File: src/rtl/traffic_pkg.sv
// -----------------------------------------------------------------------------
// traffic_pkg
// Shared types and helpers for the two-road traffic-light phase sequencer.
//   phase_t      : phase encoding (also driven on the debug 'phase' output)
//   bcd_dur_t    : packed two-digit BCD duration {ten, unit}, legal 01..99
//   lamps_t      : NS/EW lamp pair, each {red, yellow, green} one-hot
//   next_phase   : cycle order NS_G -> NS_Y -> AR1 -> EW_G -> EW_Y -> AR2 -> NS_G
//   phase_lamps  : lamp pattern shown in a given phase
//   phase_legal  : false for the one unused encoding
// -----------------------------------------------------------------------------
package traffic_pkg;

    typedef enum logic [2:0] {
        INIT = 3'd0,
        NS_G = 3'd1,
        NS_Y = 3'd2,
        AR1  = 3'd3,
        EW_G = 3'd4,
        EW_Y = 3'd5,
        AR2  = 3'd6
    } phase_t;

    typedef logic [7:0] bcd_dur_t;

    typedef struct packed {
        logic [2:0] ns;
        logic [2:0] ew;
    } lamps_t;

    localparam logic [2:0] LAMP_R = 3'b100;
    localparam logic [2:0] LAMP_Y = 3'b010;
    localparam logic [2:0] LAMP_G = 3'b001;

    // INIT leaves on the first tick into NS_G; an unused encoding maps to
    // INIT so the caller never loads a bogus phase.
    function automatic phase_t next_phase(input phase_t p);
        case (p)
            INIT:    return NS_G;
            NS_G:    return NS_Y;
            NS_Y:    return AR1;
            AR1:     return EW_G;
            EW_G:    return EW_Y;
            EW_Y:    return AR2;
            AR2:     return NS_G;
            default: return INIT;
        endcase
    endfunction

    // Every pattern keeps at least one road on red.
    function automatic lamps_t phase_lamps(input phase_t p);
        case (p)
            NS_G:    return '{ns: LAMP_G, ew: LAMP_R};
            NS_Y:    return '{ns: LAMP_Y, ew: LAMP_R};
            EW_G:    return '{ns: LAMP_R, ew: LAMP_G};
            EW_Y:    return '{ns: LAMP_R, ew: LAMP_Y};
            default: return '{ns: LAMP_R, ew: LAMP_R};
        endcase
    endfunction

    function automatic logic phase_legal(input logic [2:0] p);
        return p != 3'd7;
    endfunction

endpackage

File: src/rtl/traffic_phase_sequencer_prescaler.sv
// -----------------------------------------------------------------------------
// tick_prescaler
// Divides clk down to a one-cycle tick every TICK_DIV cycles of run=1.
// The count freezes while run=0 and resumes from the held value, so pausing
// never shortens or lengthens the interval between ticks.
//   clk     : system clock
//   reset_n : asynchronous active-low reset (count -> 0)
//   run     : count enable
//   tick    : high for the single cycle where count == TICK_DIV-1 and run=1
// -----------------------------------------------------------------------------
module tick_prescaler #(
    parameter int unsigned TICK_DIV = 50000000   // >= 2
) (
    input  logic clk,
    input  logic reset_n,
    input  logic run,
    output logic tick
);

    localparam int CW = (TICK_DIV > 2) ? $clog2(TICK_DIV) : 1;
    localparam logic [CW-1:0] LAST = CW'(TICK_DIV - 1);

    logic [CW-1:0] count;

    assign tick = run && (count == LAST);

    always_ff @(posedge clk or negedge reset_n) begin
        // NOTE: sequential state uses non-blocking assignments so every flop
        // samples pre-edge values regardless of block ordering.
        if (!reset_n) begin
            count <= '0;
        end else if (run) begin
            count <= (count == LAST) ? '0 : count + 1'b1;
        end
    end

endmodule

File: src/rtl/traffic_phase_sequencer.sv
// -----------------------------------------------------------------------------
// traffic_phase_sequencer
// Master-side controller for a two-digit BCD countdown counter. Issues the
// counter's enable tick, supplies its reload value, and steps a two-road
// traffic-light cycle each time the counter expires.
//   clk        : system clock
//   reset_n    : asynchronous active-low reset (INIT, both roads red)
//   run        : 1 = advance, 0 = freeze (no ticks, state held)
//   cnt_done   : counter shows 01
//   cnt_enable : one-clk tick to the counter enable
//   val_ten    : reload tens digit
//   val_unit   : reload units digit
//   ns_lamp    : north-south {red,yellow,green}
//   ew_lamp    : east-west {red,yellow,green}
//   phase      : current phase encoding
// -----------------------------------------------------------------------------
module traffic_phase_sequencer
    import traffic_pkg::*;
#(
    parameter int unsigned TICK_DIV = 50000000,
    parameter bcd_dur_t    NS_GRN_T = 8'h25,
    parameter bcd_dur_t    NS_YEL_T = 8'h03,
    parameter bcd_dur_t    EW_GRN_T = 8'h20,
    parameter bcd_dur_t    EW_YEL_T = 8'h03,
    parameter bcd_dur_t    ALLRED_T = 8'h02
) (
    input  logic       clk,
    input  logic       reset_n,
    input  logic       run,
    input  logic       cnt_done,
    output logic       cnt_enable,
    output logic [3:0] val_ten,
    output logic [3:0] val_unit,
    output logic [2:0] ns_lamp,
    output logic [2:0] ew_lamp,
    output logic [2:0] phase
);

    phase_t   state;
    phase_t   nxt;
    lamps_t   lamps_next;
    bcd_dur_t reload;
    logic     advance;

    tick_prescaler #(
        .TICK_DIV (TICK_DIV)
    ) u_prescaler (
        .clk     (clk),
        .reset_n (reset_n),
        .run     (run),
        .tick    (cnt_enable)
    );

    assign nxt        = next_phase(state);
    assign lamps_next = phase_lamps(nxt);

    // The counter starts blank, so INIT leaves on the first tick alone; every
    // other phase leaves on the tick that finds the counter at 01, which is
    // the same edge on which the counter reloads.
    assign advance = cnt_enable & ((state == INIT) | cnt_done);

    // Offer the length of the phase we are about to enter, so the counter
    // picks up the new duration exactly at the boundary. In INIT this is the
    // NS green length, consumed by the counter's first load.
    always_comb begin
        // NOTE: assign a default before the case so no path leaves reload
        // unassigned, which would infer a latch.
        reload = NS_GRN_T;
        case (nxt)
            NS_Y:     reload = NS_YEL_T;
            AR1, AR2: reload = ALLRED_T;
            EW_G:     reload = EW_GRN_T;
            EW_Y:     reload = EW_YEL_T;
            default:  reload = NS_GRN_T;
        endcase
    end

    assign val_ten  = reload[7:4];
    assign val_unit = reload[3:0];

    always_ff @(posedge clk or negedge reset_n) begin
        if (!reset_n) begin
            state   <= INIT;
            ns_lamp <= LAMP_R;
            ew_lamp <= LAMP_R;
        end else if (!phase_legal(state)) begin
            state   <= INIT;
            ns_lamp <= LAMP_R;
            ew_lamp <= LAMP_R;
        end else if (advance) begin
            state   <= nxt;
            ns_lamp <= lamps_next.ns;
            ew_lamp <= lamps_next.ew;
        end
    end

    assign phase = state;

endmodule

File: config.mk
export PLATFORM = ihp-sg13g2
export DESIGN_NAME = traffic_phase_sequencer
export DESIGN_NICKNAME = d
export VERILOG_FILES = /design/src/rtl/traffic_pkg.sv /design/src/rtl/traffic_phase_sequencer_prescaler.sv /design/src/rtl/traffic_phase_sequencer.sv
export SDC_FILE = /design/constraint.sdc
export NUM_CORES = 1
export LEC_CHECK = 0
export ABC_AREA = 0
export BUFFER_PORTS_ARGS = -buffer_cell sg13g2_buf_2
export CORE_MARGIN = 20
export CORE_UTILIZATION = 55
export DETAILED_ROUTE_END_ITERATION = 10
export GPL_TIMING_DRIVEN = 0
export PLACE_DENSITY = 0.77
export RECOVER_POWER = 25
export SYNTH_ARGS = -nofsm -noshare
export SYNTH_HDL_FRONTEND = slang
export SYNTH_HIERARCHICAL = 1
export SYNTH_SLANG_ARGS = --single-unit
File: constraint.sdc
create_clock -name clk -period 3 [get_ports clk]
set_input_delay 0.45 -clock clk [delete_from_list [all_inputs] [get_ports clk]]
set_output_delay 0.45 -clock clk [all_outputs]
set_load 0.1 [all_outputs]
==> impl_metrics.xml <==
<?xml version="1.0" encoding="UTF-8"?>
<metrics>
  <group name="outcome">
    <metric name="status" unit="">completed</metric>
  </group>
  <group name="routing">
    <metric name="drt-total-wl" unit="um">6050</metric>
    <metric name="drtAntennaViolNets" unit="">0</metric>
    <metric name="dr.first_iter.drc_count" unit="">78</metric>
    <metric name="avgViaCountPerCell" unit="">6.34</metric>
    <metric name="drt_drc_violations_left" unit="">0</metric>
    <metric name="metal4_length" unit="um">238</metric>
    <metric name="metal3_length" unit="um">2860</metric>
    <metric name="dr_vias" unit="">1680</metric>
    <metric name="post_drt_wl_per_cell" unit="um">22.8</metric>
    <metric name="first_pass_iters" unit="">4</metric>
    <metric name="metal2_wire_length" unit="um">2950</metric>
  </group>
  <group name="critical_path">
    <metric name="crit_path_frequent_cell" unit="">sg13g2_buf_2</metric>
    <metric name="worst-endpoint-arrival" unit="ns">1.63</metric>
    <metric name="timing.critical_path.from_type" unit="">flop</metric>
    <metric name="cp-end-kind" unit="">output port</metric>
    <metric name="critPathKind" unit="">flop to output port</metric>
    <metric name="crit_path_max_incr_delay" unit="ns">0.27</metric>
    <metric name="worstPathMaxFanout" unit="">8</metric>
    <metric name="timing.critical_path.cells" unit="">nand3_1, nor3_2, buf_1, and4_1, buf_2, buf_2</metric>
    <metric name="worstPathRequired" unit="ns">2.55</metric>
    <metric name="worst_path_cell_with_the_longest_stage_delay" unit="">sg13g2_nand3_1</metric>
  </group>
  <group name="layout">
    <metric name="final_layout_size_suffix_gt1_frac" unit="">0.136</metric>
    <metric name="syn2layout_area_growth" unit="%">12.0</metric>
    <metric name="layout.core_utilization" unit="">0.656</metric>
    <metric name="final_area" unit="um2">3980</metric>
    <metric name="total_nets_final" unit="">266</metric>
    <metric name="diodes" unit="">0</metric>
  </group>
  <group name="die">
    <metric name="num_rows" unit="">20</metric>
    <metric name="floorplan.die_area" unit="um2">14500</metric>
    <metric name="num_io_pins" unit="">22</metric>
    <metric name="die_h" unit="um">120</metric>
    <metric name="die_width" unit="um">120</metric>
    <metric name="core" unit="um2">6060</metric>
    <metric name="initial_utilization" unit="">0.586</metric>
    <metric name="nWellTaps" unit="">0</metric>
  </group>
  <group name="timing">
    <metric name="timing.clock.skew" unit="ns">0.00556</metric>
    <metric name="final_min_period_over_clock_period" unit="">0.693</metric>
    <metric name="drv_fanout" unit="">0</metric>
    <metric name="timing_max_transition_violations_final" unit="">0</metric>
    <metric name="setup-tns-final" unit="ns">0</metric>
    <metric name="setup_viol_count_final" unit="">0</metric>
    <metric name="slew-limit-headroom" unit="">0.833</metric>
    <metric name="max_slew.worst_pin.slew" unit="ns">0.419</metric>
    <metric name="grt_setup_unrepaired" unit="">no</metric>
    <metric name="finalHoldViolations" unit="">0</metric>
    <metric name="min_tclk_post_route" unit="ns">2.08</metric>
    <metric name="max_freq" unit="GHz">0.481</metric>
  </group>
  <group name="placement">
    <metric name="numPortBuffers" unit="">16</metric>
    <metric name="place_area" unit="um2">3820</metric>
    <metric name="place.detailed.hpwl" unit="um">4450</metric>
    <metric name="finalWeightedCongestion" unit="">0.513</metric>
  </group>
  <group name="min_path">
    <metric name="hold_class" unit="">flop to flop</metric>
  </group>
  <group name="synth">
    <metric name="synthFlopType" unit="">sg13g2_dfrbpq_1</metric>
    <metric name="yosysWarnings" unit="">4</metric>
    <metric name="synthTopCellsByArea" unit="">sg13g2_dfrbpq_1 48%, sg13g2_xnor2_1 4.9%, sg13g2_a21oi_1 4.1%</metric>
    <metric name="synthDominantAreaCellType" unit="">sg13g2_dfrbpq_1</metric>
    <metric name="synth_cell_type_count" unit="">33</metric>
    <metric name="synth_top_area_frac" unit="">0.483</metric>
    <metric name="avgSynthCellArea" unit="um2">16.3</metric>
    <metric name="synth.cell_area" unit="um2">3550</metric>
    <metric name="ys_seq_elements" unit="">35</metric>
    <metric name="synth.yosys.seq_area_share" unit="">0.483</metric>
    <metric name="netlist_instances" unit="">218</metric>
    <metric name="synth_commonest_cells" unit="">35 x sg13g2_dfrbpq_1, 20 x sg13g2_nand2_1, 16 x sg13g2_a21oi_1, 16 x sg13g2_nand3_1, 15 x sg13g2_nor2_1</metric>
    <metric name="most_frequent_cell_after_synthesis" unit="">sg13g2_dfrbpq_1</metric>
  </group>
  <group name="clock_tree">
    <metric name="cts_buffers" unit="">9</metric>
    <metric name="clock_sink_count" unit="">35</metric>
    <metric name="cts_hold_repair.buffers" unit="">0</metric>
    <metric name="clkSlewWorstSetupHoldPaths" unit="ns">0.04</metric>
    <metric name="tritoncts" unit="">done</metric>
    <metric name="cts.repair.resized" unit="">0</metric>
    <metric name="cts_setup_buffers" unit="">0</metric>
    <metric name="cts_root_buf" unit="">sg13g2_buf_4</metric>
    <metric name="clock_latency" unit="ns">0.22</metric>
    <metric name="cts-root-to-sink-buffers" unit="">2</metric>
    <metric name="htree_levels" unit="">3</metric>
  </group>
  <group name="flow_run">
    <metric name="max_cap_violations" unit="">0</metric>
  </group>
  <group name="power_and_ir_drop">
    <metric name="pwr-share-seq" unit="">0.696</metric>
    <metric name="leakagePower" unit="nW">150</metric>
    <metric name="p_sw" unit="mW">0.187</metric>
    <metric name="total_power" unit="mW">1.01</metric>
    <metric name="internal_power" unit="mW">0.825</metric>
    <metric name="switching_share" unit="">0.185</metric>
    <metric name="power_density" unit="nW/um2">255</metric>
    <metric name="vdd.ir_drop.worst" unit="uV">2890</metric>
    <metric name="combPwrFrac" unit="">0.076</metric>
    <metric name="p_clk_frac" unit="">0.227</metric>
  </group>
  <group name="global_route">
    <metric name="use_metal2" unit="">0.155</metric>
    <metric name="first_global_vias" unit="">1641</metric>
    <metric name="leftover_overflow_at_the_end_of_global_routing" unit="">0</metric>
    <metric name="grt_use_total" unit="">0.0622</metric>
    <metric name="groute.layer.metal4.usage" unit="">0</metric>
    <metric name="global_route.peak_usage_layer" unit="">Metal2</metric>
    <metric name="grt_antenna_before_repair" unit="">0</metric>
    <metric name="metal3_usage" unit="">0.100</metric>
    <metric name="wire_length_of_the_first_global_routing_pass" unit="um">9930</metric>
    <metric name="grt_start_max_net_pins" unit="">9</metric>
  </group>
</metrics>
[cells in the final DEF, fill, tap and decap left out, drive strengths merged, types with 4 or more instances in the layout]
| cell | netlist | final |
|---|---|---|
| dfrbpq | 35 | 35 |
| nor4 | 6 | 6 |
| a21oi | 16 | 16 |
| buf | 11 | 50 |
| xnor2 | 12 | 12 |
| and3 | 4 | 4 |
| nand2 | 21 | 21 |
| nor2b | 5 | 5 |
| nand2b | 5 | 5 |
| inv | 13 | 18 |
| and4 | 4 | 4 |
| xor2 | 7 | 7 |
| nor3 | 6 | 6 |
| nor2 | 15 | 15 |
| nand4 | 9 | 9 |
| o21ai | 10 | 10 |
| tielo | 1 | 4 |
| and2 | 6 | 6 |
| nand3 | 16 | 16 |
[final cells by class]
class                           instances  area, um2
Fill cell                             302       2080
Clock buffer                            9        131
Inverter                               13       70.8
Buffer                                 11        125
Multi-Input combinational cell        158       1630
Timing Repair Buffer                   30        245
Tie cell                                4       29.0
Clock inverter                          5       27.2
Sequential cell                        35       1710
[sequential cells by signal, summed over array words and instances (netlist names)]
register,count
u_prescaler/count,26
ew_lamp,3
ns_lamp,3
phase,3
[power groups by stage]
stage,sequential [mW],combinational [mW],clock [mW]
floorplan,0.707,0.0577,0
global placement,0.711,0.0713,0
detailed placement,0.713,0.0742,0
CTS,0.704,0.0772,0.237
global route,0.706,0.0851,0.256
finish,0.705,0.0774,0.230
[worst max-delay path: cells and delay by family (launching register included)]
kind | cells | cell delay (ns)
buffers and inverters | 3 | 0.56
flip-flops | 1 | 0.22
AND/OR/NAND/NOR | 3 | 0.62
[final timing paths]
check	from	endpoint	slack, ns	cells after the start
setup / recovery	u_prescaler/count[2]	cnt_enable	0.92	6
hold / removal	u_prescaler/count[6]	u_prescaler/count[6]	0.28	1
setup reg to reg	u_prescaler/count[2]	ns_lamp[2]	1.07	10
hold reg to reg	u_prescaler/count[6]	u_prescaler/count[6]	0.28	1
max in group asynchronous	reset_n	u_prescaler/count[11]	1.88	4
min in group asynchronous	reset_n	u_prescaler/count[24]	0.56	2
[cell families after synthesis]
family | synth area share
AO/OA/AOI/OAI | 0.0925
XOR/XNOR | 0.0777
buffers and inverters | 0.0552
flip-flops | 0.483
other | 0.00204
AND/OR/NAND/NOR | 0.290
[metal layers]
layer / vias to the layer above / part of all wire
Metal1: 867 / -
Metal2: 758 / 0.49
Metal3: 55 / 0.47
Metal4: 0 / 0.039
Metal5: - / 0
[stage by stage]
stage          hold WS [ns]  setup WS [ns]  instances
2_1_floorplan         0.260          0.989        221
3_3_place_gp          0.272           1.14        237
3_5_place_dp          0.274           1.04        251
4_1_cts               0.288          0.932        265
5_1_grt               0.292          0.824        265
6_report              0.285          0.922        265
No activity file was read; power rests on OpenSTA's default activity.
